`src/rtl/tbird_signal_ctrl.sv`:
```
// tbird_signal_ctrl -- sequential turn-signal / hazard lamp controller.
//
// Each side has three lamps. A turn request ripples them outward one step per
// lamp tick (001 -> 011 -> 111 -> 000). A hazard request flashes both sides
// together (111, 111, 000, 000). A lamp tick occurs every TICK_DIV clock cycles.
//
// Parameters:
//   TICK_DIV    clock cycles per lamp step (1..65535)
//
// Ports:
//   clk         system clock, rising edge
//   rst         synchronous active-high reset
//   left_req    left-turn request (level)
//   right_req   right-turn request (level)
//   hazard_req  hazard request (level)
//   brake       brake pedal (level)
//   lamps_l     left lamps, registered, bit0 innermost
//   lamps_r     right lamps, registered, bit0 innermost
//   mode        current state: 00 IDLE, 01 LEFT, 10 RIGHT, 11 HAZARD
//   seq_done    one-cycle pulse on the final tick of each full sequence
//
// Build option:
//   TBIRD_BRAKE_EN  when defined, brake lights every side that is not
//                   signalling (ignored in HAZARD). When undefined, brake is
//                   accepted but has no effect.
module tbird_signal_ctrl #(
    parameter int TICK_DIV = 4
) (
    input  logic       clk,
    input  logic       rst,
    input  logic       left_req,
    input  logic       right_req,
    input  logic       hazard_req,
    input  logic       brake,
    output logic [2:0] lamps_l,
    output logic [2:0] lamps_r,
    output logic [1:0] mode,
    output logic       seq_done
);

    typedef enum logic [1:0] {
        IDLE   = 2'b00,
        LEFT   = 2'b01,
        RIGHT  = 2'b10,
        HAZARD = 2'b11
    } state_t;

    localparam logic [15:0] TICK_MAX = 16'(TICK_DIV - 1);

    state_t      state, state_nxt, sel;
    logic [1:0]  step, step_nxt;
    logic [15:0] presc, presc_nxt;
    logic [2:0]  lamps_l_nxt, lamps_r_nxt;
    logic        tick;
    logic        brake_on;

`ifdef TBIRD_BRAKE_EN
    assign brake_on = brake;
`else
    logic unused_brake;
    assign unused_brake = brake;
    assign brake_on     = 1'b0;
`endif

    // Outward ripple pattern of the signalling side for a given step.
    function automatic logic [2:0] turn_pat(input logic [1:0] s);
        case (s)
            2'd1:    turn_pat = 3'b001;
            2'd2:    turn_pat = 3'b011;
            2'd3:    turn_pat = 3'b111;
            default: turn_pat = 3'b000;
        endcase
    endfunction

    function automatic logic [2:0] hazard_pat(input logic [1:0] s);
        hazard_pat = (s == 2'd1 || s == 2'd2) ? 3'b111 : 3'b000;
    endfunction

    assign tick = (presc == TICK_MAX);

    // Request priority: hazard (or both turn requests) beats a single turn.
    always_comb begin
        sel = IDLE;
        if (hazard_req || (left_req && right_req)) sel = HAZARD;
        else if (left_req)                         sel = LEFT;
        else if (right_req)                        sel = RIGHT;
    end

    always_comb begin
        state_nxt = state;
        step_nxt  = step;
        presc_nxt = presc;
        if (state == IDLE) begin
            presc_nxt = '0;
            step_nxt  = 2'd0;
            if (sel != IDLE) begin
                state_nxt = sel;
                step_nxt  = 2'd1;
            end
        end else begin
            presc_nxt = tick ? '0 : presc + 16'd1;
            if (tick) begin
                if (step == 2'd0) begin
                    // End of sequence: re-select, so a held request repeats
                    // and a changed request switches only here.
                    state_nxt = sel;
                    step_nxt  = (sel == IDLE) ? 2'd0 : 2'd1;
                end else if (hazard_req && state != HAZARD) begin
                    // Hazard is the only request allowed to cut a turn short.
                    state_nxt = HAZARD;
                    step_nxt  = 2'd1;
                end else begin
                    step_nxt = step + 2'd1;
                end
            end
        end
    end

    // Lamps are registered from the next state so the pattern lines up with
    // the state it belongs to.
    always_comb begin
        lamps_l_nxt = brake_on ? 3'b111 : 3'b000;
        lamps_r_nxt = brake_on ? 3'b111 : 3'b000;
        case (state_nxt)
            LEFT:  lamps_l_nxt = turn_pat(step_nxt);
            RIGHT: lamps_r_nxt = turn_pat(step_nxt);
            HAZARD: begin
                lamps_l_nxt = hazard_pat(step_nxt);
                lamps_r_nxt = hazard_pat(step_nxt);
            end
            default: ;
        endcase
    end

    always_ff @(posedge clk) begin
        if (rst) begin
            state   <= IDLE;
            step    <= 2'd0;
            presc   <= '0;
            lamps_l <= 3'b000;
            lamps_r <= 3'b000;
        end else begin
            state   <= state_nxt;
            step    <= step_nxt;
            presc   <= presc_nxt;
            lamps_l <= lamps_l_nxt;
            lamps_r <= lamps_r_nxt;
        end
    end

    assign mode     = state;
    // Decoded from registers only, so it is glitch-free and high exactly
    // during the closing tick cycle of a sequence.
    assign seq_done = (state != IDLE) && tick && (step == 2'd0);

endmodule
```
`config.mk`:
```
export PLATFORM = ihp-sg13g2
export DESIGN_NAME = tbird_signal_ctrl
export DESIGN_NICKNAME = d
export VERILOG_FILES = /design/src/rtl/tbird_signal_ctrl.sv
export SDC_FILE = /design/constraint.sdc
export NUM_CORES = 1
export LEC_CHECK = 0
export ABC_AREA = 0
export BUFFER_PORTS_ARGS = -buffer_cell sg13g2_buf_2
export CAP_MARGIN = 20
export CORE_UTILIZATION = 45
export DETAILED_ROUTE_END_ITERATION = 8
export GPL_ROUTABILITY_DRIVEN = 0
export GPL_TIMING_DRIVEN = 1
export PLACE_DENSITY = 0.63
export SLEW_MARGIN = 25
export SYNTH_ARGS = -nofsm -noshare
export SYNTH_HDL_FRONTEND = slang
export SYNTH_SLANG_ARGS = --single-unit
```
`constraint.sdc`:
```
create_clock -name clk -period 1.9 [get_ports clk]
set_input_delay 0.285 -clock clk [delete_from_list [all_inputs] [get_ports clk]]
set_output_delay 0.285 -clock clk [all_outputs]
set_load 0.02 [all_outputs]
```
-- Word level (Yosys, flattened, before mapping)
Index checks and enable logic that the tools add are counted.
- register bits after elaboration: 26
- input port bits: 6
- output and inout port bits: 9
- add/subtract/negate cells: 2
- equal/unequal tests: 8
- muxes and demuxes: 18
- reductions and logical operators: 12
- operator list (operator ; number):
    $mux 2 ; 12
    $add 16x1->16 const B ; 1
    $eq 16x2->1 const B ; 1
    $pmux 3 s2 ; 2
    $pmux 3 s3 ; 1
    $eq 2x2->1 const B ; 4
    $logic_not 2->1 ; 3
    $eq 2x1->1 const B ; 2
    $logic_and 1x1->1 ; 4
    $reduce_bool 2->1 ; 2
    $mux 3 ; 1
    $reduce_or 3->1 ; 1
    $add 2x1->2 const B ; 1
    $logic_or 1x1->1 ; 2
    $mux 1 ; 2
    $ne 2x2->1 const B ; 1

-- Longest topological paths before layout
Gate-level depths: netlist of run 1.
- depth in word-level cells: 12
- mapped depth: 9
- depth with buffers taken out: 7

-- Least setup slack after synthesis of run 1
OpenSTA, ideal clock, no wires.
- kind: register to register
- start point: register presc[8]
- end point: register lamps_r[2]
- library setup time: 0.121 ns
- arrival time: 1.240 ns
- setup slack: 0.539 ns
- stages on the path, launching flop included: 9
- path buffers: 1
- clock period less this slack: 1.361 ns
- path through: dfrbpq_1 -> nor4_2 -> and4_2 -> nand3_1 -> a221oi_1 -> buf_4 -> nand4_1 -> mux2_1 -> nor2_1
- longest elaborated chain between the ends: 7
- RTL lines (item ; line ; text):
    start, declared ; 52 ; logic [15:0] presc, presc_nxt;
    start signal, assigned ; 145 ; presc <= presc_nxt;
    $eq 16x2->1 * ; 79 ; assign tick = (presc == TICK_MAX);
    $mux 2 ; 102 ; if (tick) begin
    $mux 2 ; 93 ; if (state == IDLE) begin
    $eq 2x1->1 / $eq 2x2->1 (equally long branches) ; 67, 76 ;
    $logic_or 1x1->1 ; 76 ; hazard_pat = (s == 2'd1 || s == 2'd2) ? 3'b111 : 3'b000;
    $mux 3 ; 76 ;
    $pmux 3 s2 * ; 124 ; case (state_nxt)
    end signal, assigned ; 147 ; lamps_r <= lamps_r_nxt;
    end, declared ; 36 ; output logic [2:0] lamps_r,
Mark *: on every way between the ends. The rest lies on a longest branch, timed or not.
A chain may end at the register's enable or synchronous reset.

-- Final worst setup path of run 1
- start point: register presc[9]
- end point: register lamps_r[2]
The elaborated chain is that of the path after synthesis.

==> Flow_metrics.wiki, run 1 <==
{| class="wikitable"
! Metric !! Value
|-
| Launching instance or port of the critical path || presc[9]
|-
| Final routed wire length divided by cell count || 19.3 um
|-
| Post-detail-place hpwl || 2730 um
|-
| Clock input transition at the sequential cells of the worst setup and hold paths || 0.05 ns
|-
| Crit Path Class || flip-flop to flip-flop
|-
| Minimum setup slack after placement || about 0.33 ns
|-
| Number of cells traversed by the worst hold path || 2
|-
| Sinks on Clock Net || 26
|-
| Buffer depth of the longest clock path || 2
|-
| Tightest Pin Transition || 0.274 ns
|-
| Hold Fails Final Rpt || 0
|-
| P per Cell Area || 394 nW/um^2
|-
| Top fanout value on the critical path || 7
|-
| Avg Vias per Cell || around 5.5
|-
| Placed instance count || approximately 180
|-
| Level count of the clock H-tree || 2
|-
| Cell count after synthesis || ~140
|-
| Design area || 2830 sq um
|-
| Worst path depth || 7
|-
| Number of routed nets with antenna violations || 0
|-
| Result of the run || complete, no violations
|-
| Maximum single-stage delay on the critical path || 0.29 ns
|-
| Die H || 109 um
|-
| Max-fanout violation count || 0
|-
| Portion of the post-synthesis area used by sequential elements || 51.7%
|-
| Number of buffers added by the clock tree synthesis step || 5
|-
| Number of primary I/O pins || 15
|-
| Number of cells on the worst reg-to-reg path || 7
|-
| Final worst setup slack || 0.298 ns
|-
| Main synth FF type || sg13g2_dfrbpq_1
|-
| Tightest hold margin || 0.239 ns
|-
| Overall Global Routing Usage || 4.62%
|-
| Worst setup EP type || flip-flop
|-
| First-pass GRT wire length || about 6300 um
|-
| RR Startpoint || presc[9]
|-
| Count of hold-fix buffers inserted at cts || 0
|-
| Setup skew after layout || about 0.0057 ns
|-
| Area added between synthesis and finish || 14.9%
|-
| Full die area || 11900 sq um
|-
| Wire length after detailed routing || ~3600 um
|-
| CP Data Required Time || 1.97 ns
|-
| Starting utilization of the core area || 46.7%
|-
| Warnings, synthesis || 1
|-
| Core Box Area || 5270 sq um
|-
| Count of input and output buffers || 13
|-
| Iteration-0 DRC count of the detailed router || 92
|-
| Clock network latency to the later pin of the worst-skew pair || 0.19 ns
|-
| Vias post-DR || slightly above 1000
|-
| RSZ-0062 raised after global routing || false
|-
| Antenna violations before repair || 0
|-
| Number of global-route vias before repair || approximately 1100
|-
| Final setup viols || 0
|-
| Peak ir drop on the vdd network || 1.85 mV
|-
| Post-Place Cell Area || 2750 sq um
|-
| Startpoint of the lowest-slack hold path || rst
|-
| Final critical-path required period || 1.60 ns
|-
| Remaining global-route overflow || 0
|-
| Worst slew margin relative to its limit || 89.1%
|-
| Num rows || 19
|-
| Detailed Routing Iterations Pass 1 || 4
|-
| Number of instances resized during post-cts repair || 0
|-
| Share of the clock period used by the worst path || 84.3%
|-
| Static leakage || 159 nW
|-
| Fraction of layout instances using a drive strength above 1 || 10.6%
|-
| Count of pins over their slew limit || 0
|-
| Maximum number of pins on one net before global-route repair || 9
|-
| # nets final || 194
|-
| Slowest stage cell, crit path || sg13g2_nand4_1
|-
| WP buf/inv || 0
|-
| FMAX || 624 MHz
|-
| Setup_tns || 0 ns
|-
| TritonCTS clock tree || built
|-
| Count of unresolved DRC violations after routing || 0
|-
| Total inserted antenna cells || 0
|-
| Cell family contributing the most delay on the critical path || simple AND/OR/NAND/NOR gates
|-
| Worst Path Arrival || 1.67 ns
|-
| Number of distinct library cell variants in the gate-level netlist after synthesis || 30
|-
| Clock Root Buffer || sg13g2_buf_4
|-
| Synthesized cell area || roughly 2500 sq um
|-
| Ordered list of cells on the worst path || nor4_2, nand4_1, o21ai_1, nand3_1, xor2_1, mux2_1, nor2_1
|-
| Count of non-filler cells in the finished layout || roughly 190
|-
| Tap cell instance count || 0
|-
| Post-CTS repair timing setup buffer count || 0
|-
| Hold Path Class || input pin to flip-flop
|-
| Mean area per synthesized cell || 17.1 sq um
|-
| Number of flip-flops and latches in the synthesized netlist || 26
|-
| Number of maximum-capacitance constraint violations || 0
|-
| Die W || 109 um
|-
| Startpoint kind of the worst setup timing path || flip-flop
|}
-- placed cells by master, fill, tap and decap left out, drive strengths merged, types with 5 or more instances in the layout --
cell type  netlist  final
nand2            8      8
nand3            8      8
buf              5     22
xor2            10     10
xnor2            9      9
tiehi            1     26
nor2            28     28
dfrbpq          26     26
inv              4      6
nor2b            5      5
-- flip-flops by register name, indices dropped and copies added, names as in the netlist --
name	count
step	2
lamps_l	3
lamps_r	3
mode	2
presc	16
-- layer usage --
metal | routed length (um) | global-route usage (%) | vias up | part of all wire [%]
Metal1 | - | - | 569 | -
Metal2 | 2120 | 13.1 | 453 | 58
Metal5 | 0 | 0 | - | 0
Metal3 | 1450 | 6.36 | 13 | 40
Metal4 | 55 | 0 | 0 | 1.5
-- path summary, 6_finish.rpt --
kind	end	slack [ns]
setup / recovery	lamps_r[2]	0.30
hold / removal	step[1]	0.24
setup reg to reg	lamps_r[2]	0.30
hold reg to reg	presc[15]	0.34
-- kinds of logic (layout without fill, tap and decap cells) --
group	Yosys count	in the layout	synth area share, %
other	1	26	0.294
xor gates and xnor gates	19	19	11.2
and+or+nand+nor	80	80	30.2
AOI/OAI and AO/OA	8	8	3.24
muxes	1	1	0.736
buffers and inverters	9	28	2.72
DFF	26	26	51.7
-- Yosys cell counts (3+ instances only) --
master | count | area, sq um
sg13g2_nor2b_1 | 5 | 45.4
sg13g2_dfrbpq_1 | 26 | 1270
sg13g2_nor4_1 | 3 | 32.7
sg13g2_nor3_1 | 4 | 36.3
sg13g2_xnor2_1 | 9 | 131
sg13g2_nand3_1 | 8 | 72.6
sg13g2_nand2_1 | 8 | 58.1
sg13g2_buf_1 | 3 | 21.8
sg13g2_and4_1 | 3 | 43.5
sg13g2_nor2_1 | 28 | 203
sg13g2_or3_1 | 3 | 38.1
sg13g2_or2_1 | 3 | 27.2
sg13g2_nand4_1 | 4 | 43.5
sg13g2_xor2_1 | 10 | 145
sg13g2_nand3b_1 | 3 | 38.1
sg13g2_o21ai_1 | 4 | 36.3
sg13g2_inv_1 | 4 | 21.8
-- power by group --
part / internal (mW) / switching, mW
clock network: 0.100 / 0.114
logic: 0.0468 / 0.0685
registers: 0.771 / 0.0137
-- area by class of cell --
class	count	area, sq um
clock buffer	5	72.6
clock inverter	2	10.9
fill	312	2440
inverter	4	21.8
multi-input combinational	108	1120
sequential	26	1270
tie	26	189
timing repair buffer	17	147
-- through the flow --
step | util, % | total power [mW]
3_3_place_gp | 52.1 | 0.908
3_5_place_dp | 52.1 | 0.911
4_1_cts | 53.7 | 1.12
2_1_floorplan | - | 0.877
5_1_grt | 53.7 | 1.16
6_report | 53.7 | 1.11
Note: power is estimated with default switching activity, not from simulation.
==> inputs of run 2 (changes only) <==
--- a/config.mk
+++ b/config.mk
@@ -5,7 +5,7 @@
 export SDC_FILE = /design/constraint.sdc
 export NUM_CORES = 1
 export LEC_CHECK = 0
-export ABC_AREA = 0
+export ABC_AREA = 1
 export BUFFER_PORTS_ARGS = -buffer_cell sg13g2_buf_2
 export CAP_MARGIN = 20
 export CORE_UTILIZATION = 45
==> constraint.sdc (replaced) <==
create_clock -name clk -period 1.66 [get_ports clk]
set_input_delay 0.249 -clock clk [delete_from_list [all_inputs] [get_ports clk]]
set_output_delay 0.249 -clock clk [all_outputs]
set_load 0.02 [all_outputs]
==> run 2 against run 1 <==
  * First-iteration DRC count fell by 43%
  * Register-to-register slack got worse by 0.12 ns
  * Total power rose by 20%
  * Clock power rose by 17%
  * Die area fell by 3.1%
  * Cell count rose by 12%
  * Utilization rose by 2.9 points
  * Design area fell by 2.1%
  * Routed wire length fell by 5.7%
  * Synthesized cell count rose by 13%
  * Synthesized area fell by 4.6%
  * Combinational power rose by 54%
==> Flow_metrics.wiki, run 2 <==
{| class="wikitable"
! Metric !! Value
|-
| Result of the run || complete, no violations (unchanged)
|-
| Setup skew after layout || 0.00720 ns (was 0.00570 ns)
|-
| Worst setup EP type || flip-flop (unchanged)
|-
| Count of input and output buffers || 13 (unchanged)
|-
| Metal2 routed wirelength after detailed routing || 1900 um (was 2120 um)
|-
| Vias post-DR || 1055 (was 1035)
|-
| Mean area per synthesized cell || 14.5 sq um (was 17.1 sq um)
|-
| Total length of routed Metal4 wires || 44 um (was 55 um)
|-
| Leading cell type by number of instances after synthesis || sg13g2_nor2_1 (unchanged)
|-
| Sw Pwr || 271 uW (was 196 uW)
|-
| Count of pins over their slew limit || 0 (unchanged)
|-
| Relative contribution of combinational cells to total power || 13.2% (was 10.3%)
|-
| Max-fanout violation count || 0 (unchanged)
|-
| Warnings, synthesis || 1 (unchanged)
|-
| Die W || 107 um (was 109 um)
|-
| Cell types occupying the most area after synthesis || sg13g2_dfrbpq_1 54%, sg13g2_nor2_1 11%, sg13g2_nand2_1 6.2% (was sg13g2_dfrbpq_1 52%, sg13g2_nor2_1 8.2%, sg13g2_xor2_1 5.9%)
|-
| Number of global-route vias before repair || 1036 (was 1076)
|-
| R2r setup slk || 0.18 ns (was 0.30 ns)
|-
| Core Box Area || 4900 sq um (was 5270 sq um)
|-
| Avg Vias per Cell || 5.02 (was 5.51)
|-
| Launching instance or port of the critical path || presc[0] (was presc[9])
|-
| TritonCTS clock tree || built (unchanged)
|-
| Num rows || 18 (was 19)
|-
| Worst slew margin relative to its limit || 92.4% (was 89.1%)
|-
| FMAX || 676 MHz (was 624 MHz)
|-
| Number of primary I/O pins || 15 (unchanged)
|-
| Startpoint kind of the worst setup timing path || flip-flop (unchanged)
|-
| Setup crit end || presc[15] (was lamps_r[2])
|-
| Full die area || 11500 sq um (was 11900 sq um)
|-
| Cell count after synthesis || 162 (was 144)
|-
| Leading registers by flop count || presc (16), lamps_l (3), lamps_r (3) (unchanged)
|-
| Number of flip-flops under the largest register name || 16 (unchanged)
|-
| Top-area cell type share of the netlist area || 54.1% (was 51.7%)
|-
| Starting utilization of the core area || 48.0% (was 46.7%)
|-
| Internal Power || 1.07 mW (was 919 uW)
|-
| Sequential fraction of design power || 68.0% (was 70.4%)
|-
| P per Cell Area || 484 nW/um^2 (was 394 nW/um^2)
|-
| Number of distinct library cell variants in the gate-level netlist after synthesis || 20 (was 30)
|-
| Crit Path Class || flip-flop to flip-flop (unchanged)
|-
| Placed instance count || 203 (was 181)
|-
| Detailed Routing Iterations Pass 1 || 4 (unchanged)
|-
| Most flop-heavy register || presc (unchanged)
|-
| Static leakage || 139 nW (was 159 nW)
|-
| FILL cells || 298 (was 312)
|-
| Sinks on Clock Net || 26 (unchanged)
|-
| Capture instance of the worst register-to-register path || presc[15] (was lamps_r[2])
|-
| Post-CTS repair timing setup buffer count || 0 (unchanged)
|-
| Clock input transition at the sequential cells of the worst setup and hold paths || 0.05 ns (about the same)
|-
| Switch share || 20.2% (was 17.6%)
|-
| Die H || 107 um (was 109 um)
|-
| Main synth FF type || sg13g2_dfrbpq_1 (unchanged)
|-
| Highest layer used for signal routing || Metal4 (unchanged)
|-
| Count of non-filler cells in the finished layout || 210 (was 188)
|-
| Maximum single-stage delay on the critical path || 0.21 ns (was 0.29 ns)
|-
| Count of unresolved DRC violations after routing || 0 (unchanged)
|-
| Fraction of layout instances using a drive strength above 1 || 14.8% (was 10.6%)
|-
| Post-detail-place hpwl || 2720 um (was 2730 um)
|-
| Worst Path Arrival || 1.56 ns (was 1.67 ns)
|-
| Hold Path Class || input pin to flip-flop (unchanged)
|-
| Hold Fails Final Rpt || 0 (unchanged)
|-
| Buffer depth of the longest clock path || 2 (unchanged)
|-
| RSZ-0062 raised after global routing || false (unchanged)
|-
| Detail Route Metal3 WL || 1470 um (was 1450 um)
|-
| Number of instances resized during post-cts repair || 0 (unchanged)
|-
| Synthesized cell area || 2350 sq um (was 2470 sq um)
|-
| Antenna violations before repair || 0 (unchanged)
|-
| Count of hold-fix buffers inserted at cts || 0 (unchanged)
|-
| # nets final || 216 (was 194)
|-
| Number of buffers added by the clock tree synthesis step || 5 (unchanged)
|-
| Maximum number of pins on one net before global-route repair || 8 (was 9)
|-
| Tightest Pin Transition || 0.192 ns (was 0.274 ns)
|-
| RR Startpoint || presc[0] (was presc[9])
|-
| Final routed wire length divided by cell count || 16.2 um (was 19.3 um)
|-
| Portion of the post-synthesis area used by sequential elements || 54.1% (was 51.7%)
|-
| Remaining global-route overflow || 0 (unchanged)
|-
| Wire length after detailed routing || 3410 um (was 3620 um)
|-
| Leading cell type in the layout, fill and taps excluded || sg13g2_nor2_1 (unchanged)
|-
| Clock network latency to the later pin of the worst-skew pair || 0.20 ns (was 0.19 ns)
|-
| Ordered list of cells on the worst path || nand2_2, nor3_2, nand4_1, nor3_2, nand4_1, nor3_2, nand2_2, nand2_2, nor2b_2 (was nor4_2, nand4_1, o21ai_1, nand3_1, xor2_1, mux2_1, nor2_1)
|-
| CP Data Required Time || 1.74 ns (was 1.97 ns)
|-
| Final worst setup slack || 0.181 ns (was 0.298 ns)
|-
| Most used cells in the layout excluding fill and tap cells || 34 x sg13g2_nor2_1, 28 x sg13g2_inv_1, 26 x sg13g2_dfrbpq_1, 26 x sg13g2_tiehi, 19 x sg13g2_nand2_1 (was 28 x sg13g2_nor2_1, 26 x sg13g2_dfrbpq_1, 26 x sg13g2_tiehi)
|-
| First-pass GRT wire length || 5550 um (was 6310 um)
|-
| Overall Global Routing Usage || 4.50% (was 4.62%)
|-
| Number of cells on the worst reg-to-reg path || 9 (was 7)
|-
| Level count of the clock H-tree || 2 (unchanged)
|-
| Setup_tns || 0 ns (unchanged)
|-
| Number of maximum-capacitance constraint violations || 0 (unchanged)
|-
| Clock Root Buffer || sg13g2_buf_4 (unchanged)
|-
| Final critical-path required period || 1.48 ns (was 1.60 ns)
|-
| Iteration-0 DRC count of the detailed router || 52 (was 92)
|-
| Share of the clock period used by the worst path || 89.1% (was 84.3%)
|-
| Area added between synthesis and finish || 17.8% (was 14.9%)
|-
| Slowest stage cell, crit path || sg13g2_dfrbpq_1 (was sg13g2_nand4_1)
|-
| Top cells by instance count after synthesis || 37 x sg13g2_nor2_1, 26 x sg13g2_dfrbpq_1, 26 x sg13g2_inv_1 (was 28 x sg13g2_nor2_1, 26 x sg13g2_dfrbpq_1, 10 x sg13g2_xor2_1)
|-
| Library cell with the largest summed area after synthesis || sg13g2_dfrbpq_1 (unchanged)
|-
| Number of flip-flops and latches in the synthesized netlist || 26 (unchanged)
|-
| Total inserted antenna cells || 0 (unchanged)
|-
| Tap cell instance count || 0 (unchanged)
|-
| Top fanout value on the critical path || 4 (was 7)
|-
| Clk pwr share || 18.8% (was 19.3%)
|-
| Final setup viols || 0 (unchanged)
|-
| Peak ir drop on the vdd network || 2.74 mV (was 1.85 mV)
|-
| Minimum setup slack after placement || 0.133 ns (was 0.327 ns)
|-
| Number of routed nets with antenna violations || 0 (unchanged)
|}
## run 2: power by group through the flow
stage / clock network, mW / logic [mW] / registers [mW]
detailed placement: 0 / 0.173 / 0.925
finish: 0.252 / 0.177 / 0.913
global placement: 0 / 0.172 / 0.925
floorplan: 0 / 0.103 / 0.940
global route: 0.284 / 0.202 / 0.915
CTS: 0.260 / 0.174 / 0.913
## run 2: cell type report
cell class	instances	area, sq um	share of cell area [%]
flip-flops and latches	26	1270	45.9
multi-input cells	107	931	33.6
tie cells	26	189	6.81
inverters	27	149	5.37
repair buffers	17	147	5.30
clock buffers	5	72.6	2.62
clock inverters	2	10.9	0.393
## run 2: cell families after synthesis
family	after synthesis	synth area share (%)
other	1	0.308
AO/OA/AOI/OAI	14	5.63
buffers and inverters	28	6.63
AND/OR/NAND/NOR	93	33.3
flip-flops	26	54.1
## run 2: worst min-delay path by stage
stage / endpoint / depth (start not counted) / slack, ns / start
after floorplan: presc[0] / 1 / 0.26 / presc[0]
after global placement: presc[0] / 1 / 0.27 / presc[0]
after detailed placement: presc[0] / 1 / 0.29 / presc[0]
after CTS: step[0] / 2 / 0.20 / rst
after global routing: step[1] / 2 / 0.21 / rst
final: step[0] / 2 / 0.21 / rst
## run 2: metal layers
metal,global-route usage [%],vias up
Metal5,0,-
Metal4,0,0
Metal3,7.46,16
Metal2,10.9,441
Metal1,-,598
## run 2: critical path, delay by kind of cell (launching register included)
family           cells  cell delay [ns]
AND/OR/NAND/NOR      9             1.15
flip-flops           1             0.21
## run 2: per-stage QoR
stage	util [%]	power, mW	cell area (sq um)	hold slack (ns)
after floorplan	-	1.04	2530	0.258
after global placement	54.6	1.10	2670	0.269
after detailed placement	54.6	1.10	2670	0.286
after CTS	56.3	1.35	2760	0.203
after global routing	56.6	1.40	2770	0.213
final	56.6	1.34	2770	0.207
==> inputs of run 3 (changes only) <==
--- a/config.mk
+++ b/config.mk
@@ -6,13 +6,13 @@
 export NUM_CORES = 1
 export LEC_CHECK = 0
 export ABC_AREA = 1
-export BUFFER_PORTS_ARGS = -buffer_cell sg13g2_buf_2
 export CAP_MARGIN = 20
 export CORE_UTILIZATION = 45
 export DETAILED_ROUTE_END_ITERATION = 8
+export DONT_BUFFER_PORTS = 1
 export GPL_ROUTABILITY_DRIVEN = 0
 export GPL_TIMING_DRIVEN = 1
-export PLACE_DENSITY = 0.63
+export PLACE_DENSITY = 0.6
 export SLEW_MARGIN = 25
 export SYNTH_ARGS = -nofsm -noshare
 export SYNTH_HDL_FRONTEND = slang
==> run 3 against run 2 <==
  * Via count fell by 5.6%
  * Non-clock buffer count fell by 9
  * Design area fell by 2.9%
  * Flip-flop and latch count did not move
  * Routed wire length fell by 3.9%
  * Largest cell class unchanged
  * Critical endpoint unchanged
  * Global-route usage fell by 0.17 points
  * Combinational power fell by 22%
  * Critical path type unchanged
  * Largest power group unchanged
==> Flow_metrics.wiki, run 3 (synthesized netlist as in run 2, its figures left out) <==
{| class="wikitable"
! Metric !! Value
|-
| Result of the run || complete, no violations (unchanged)
|-
| Setup skew after layout || 0.00891 ns (was 0.00720 ns)
|-
| Number of primary I/O pins || 15 (unchanged)
|-
| P per Cell Area || 490 nW/um^2 (was 484 nW/um^2)
|-
| Final routed wire length divided by cell count || 16.3 um (was 16.2 um)
|-
| Num rows || 18 (unchanged)
|-
| Starting utilization of the core area || 48.0% (unchanged)
|-
| Tightest hold margin || 0.113 ns (was 0.207 ns)
|-
| R2r setup slk || 0.20 ns (was 0.18 ns)
|-
| Clock input transition at the sequential cells of the worst setup and hold paths || 0.05 ns (about the same)
|-
| Relative contribution of combinational cells to total power || 10.5% (was 13.2%)
|-
| Worst Path Arrival || 1.53 ns (was 1.56 ns)
|-
| Static leakage || 145 nW (was 139 nW)
|-
| Die H || 107 um (unchanged)
|-
| Share of the clock period used by the worst path || 87.7% (was 89.1%)
|-
| Number of global-route vias before repair || 1005 (was 1036)
|-
| Leading registers by flop count || presc (16), lamps_l (3), lamps_r (3) (unchanged)
|-
| Hold Fails Final Rpt || 0 (unchanged)
|-
| Most used cells in the layout excluding fill and tap cells || 35 x sg13g2_nor2_1, 27 x sg13g2_inv_1, 26 x sg13g2_dfrbpq_1, 26 x sg13g2_tiehi, 18 x sg13g2_nand2_1 (was 34 x sg13g2_nor2_1, 28 x sg13g2_inv_1, 26 x sg13g2_dfrbpq_1, 26 x sg13g2_tiehi, 19 x sg13g2_nand2_1)
|-
| Buffer depth of the longest clock path || 2 (unchanged)
|-
| Clk pwr share || 18.8% (about the same)
|-
| Count of pins over their slew limit || 0 (unchanged)
|-
| Remaining global-route overflow || 0 (unchanged)
|-
| Count of hold-fix buffers inserted at cts || 0 (unchanged)
|-
| Avg Vias per Cell || 4.96 (was 5.02)
|-
| FILL cells || 285 (was 298)
|-
| Sequential fraction of design power || 70.7% (was 68.0%)
|-
| Iteration-0 DRC count of the detailed router || 48 (was 52)
|-
| Switch share || 19.9% (was 20.2%)
|-
| Area added between synthesis and finish || 14.4% (was 17.8%)
|-
| Wire length after detailed routing || 3280 um (was 3410 um)
|-
| Number of flip-flops under the largest register name || 16 (unchanged)
|-
| Worst setup EP type || flip-flop (unchanged)
|-
| Tightest Pin Transition || 0.211 ns (was 0.192 ns)
|-
| Sw Pwr || 263 uW (was 271 uW)
|-
| Top fanout value on the critical path || 4 (unchanged)
|-
| CP Data Required Time || 1.74 ns (about the same)
|-
| Vias post-DR || 996 (was 1055)
|-
| Sinks on Clock Net || 26 (unchanged)
|-
| Total length of routed Metal4 wires || 34 um (was 44 um)
|-
| Clock Root Buffer || sg13g2_buf_4 (unchanged)
|-
| Minimum setup slack after placement || 0.123 ns (was 0.133 ns)
|-
| Level count of the clock H-tree || 2 (unchanged)
|-
| Number of routed nets with antenna violations || 0 (unchanged)
|-
| Die W || 107 um (unchanged)
|-
| Detail Route Metal3 WL || 1460 um (was 1470 um)
|-
| Metal2 routed wirelength after detailed routing || 1790 um (was 1900 um)
|-
| Worst slew margin relative to its limit || 91.6% (was 92.4%)
|-
| Leading cell type in the layout, fill and taps excluded || sg13g2_nor2_1 (unchanged)
|-
| Fraction of layout instances using a drive strength above 1 || 10.4% (was 14.8%)
|-
| Final setup viols || 0 (unchanged)
|-
| Full die area || 11500 sq um (unchanged)
|-
| Number of maximum-capacitance constraint violations || 0 (unchanged)
|-
| Overall Global Routing Usage || 4.33% (was 4.50%)
|-
| Post-detail-place hpwl || 2560 um (was 2720 um)
|-
| Core Box Area || 4900 sq um (unchanged)
|-
| Antenna violations before repair || 0 (unchanged)
|-
| RSZ-0062 raised after global routing || false (unchanged)
|-
| Count of input and output buffers || 0 (was 13)
|-
| Internal Power || 1.06 mW (was 1.07 mW)
|-
| Startpoint kind of the worst setup timing path || flip-flop (unchanged)
|-
| # nets final || 207 (was 216)
|-
| Clock network latency to the later pin of the worst-skew pair || 0.20 ns (about the same)
|-
| Number of buffers added by the clock tree synthesis step || 5 (unchanged)
|-
| Tap cell instance count || 0 (unchanged)
|-
| Maximum number of pins on one net before global-route repair || 8 (unchanged)
|-
| Final worst setup slack || 0.205 ns (was 0.181 ns)
|-
| Detailed Routing Iterations Pass 1 || 4 (unchanged)
|-
| Peak ir drop on the vdd network || 2.73 mV (was 2.74 mV)
|-
| First-pass GRT wire length || 5390 um (was 5550 um)
|-
| Setup_tns || 0 ns (unchanged)
|-
| Max-fanout violation count || 0 (unchanged)
|-
| Crit Path Class || flip-flop to flip-flop (unchanged)
|-
| Count of unresolved DRC violations after routing || 0 (unchanged)
|-
| Most flop-heavy register || presc (unchanged)
|-
| Total inserted antenna cells || 0 (unchanged)
|-
| Hold Path Class || input pin to flip-flop (unchanged)
|-
| TritonCTS clock tree || built (unchanged)
|-
| FMAX || 687 MHz (was 676 MHz)
|-
| Final critical-path required period || 1.46 ns (was 1.48 ns)
|}
==> run 3: cell types whose count changed in the layout (fill, tap and decap cells not counted), sizes merged <==
cell,before,now
buf,22,13
==> run 3: power groups by stage <==
stage / Combinational, mW / Clock (mW) / Sequential [mW]
2_1_floorplan: 0.103 / 0 / 0.940
3_3_place_gp: 0.128 / 0 / 0.946
3_5_place_dp: 0.129 / 0 / 0.947
4_1_cts: 0.129 / 0.259 / 0.935
5_1_grt: 0.160 / 0.281 / 0.937
6_report: 0.138 / 0.248 / 0.933
==> run 3: repair_timing <==
item / 4_1_cts / 5_1_grt
gates resized for setup: 0 / 6
endpoints found under the setup margin: 0 / 7
setup buffers: 0 / 4
==> run 3: area by class of cell <==
type | count | area, sq um | area share [%]
clock buffers | 5 | 72.6 | 2.70
clock inverters | 2 | 10.9 | 0.404
inverters | 27 | 151 | 5.59
multi-input cells | 107 | 936 | 34.8
flip-flops and latches | 26 | 1270 | 47.3
tie cells | 26 | 189 | 7.01
repair buffers | 8 | 59.9 | 2.22
==> run 3: worst max-delay path, cell delays in order (launching register included) <==
cell and delay, ns:
sg13g2_dfrbpq_1 0.21, sg13g2_nand2_2 0.08, sg13g2_nor3_2 0.13, sg13g2_nand4_1 0.13, sg13g2_buf_2 0.11, sg13g2_nor3_2 0.12, sg13g2_nand4_1 0.18, sg13g2_nor3_2 0.18
sg13g2_nand2_2 0.08, sg13g2_nand2_2 0.04, sg13g2_nor2b_2 0.09
==> run 3: final timing paths <==
| kind | start | endpoint | depth (start not counted) |
|---|---|---|---|
| max | presc[0] | presc[15] | 10 |
| max reg2reg | presc[0] | presc[15] | 10 |
| min reg2reg | presc[0] | presc[0] | 1 |
| min | rst | step[1] | 1 |
==> run 3: through the flow <==
step / area, sq um / power (mW) / utilization, % / std cells
finish: 2690 / 1.32 / 55.0 / 201
CTS: 2640 / 1.32 / 53.9 / 197
global route: 2690 / 1.38 / 55.0 / 201
detailed placement: 2560 / 1.08 / 52.2 / 190
floorplan: 2530 / 1.04 / - / 187
global placement: 2560 / 1.07 / 52.2 / 190
==> run 3: metal layers <==
layer / vias up / track usage (%) / part of all wire (%)
Metal5: - / 0 / 0
Metal3: 10 / 7.40 / 44
Metal1: 583 / - / -
Metal2: 403 / 10.3 / 55
Metal4: 0 / 0 / 1.0
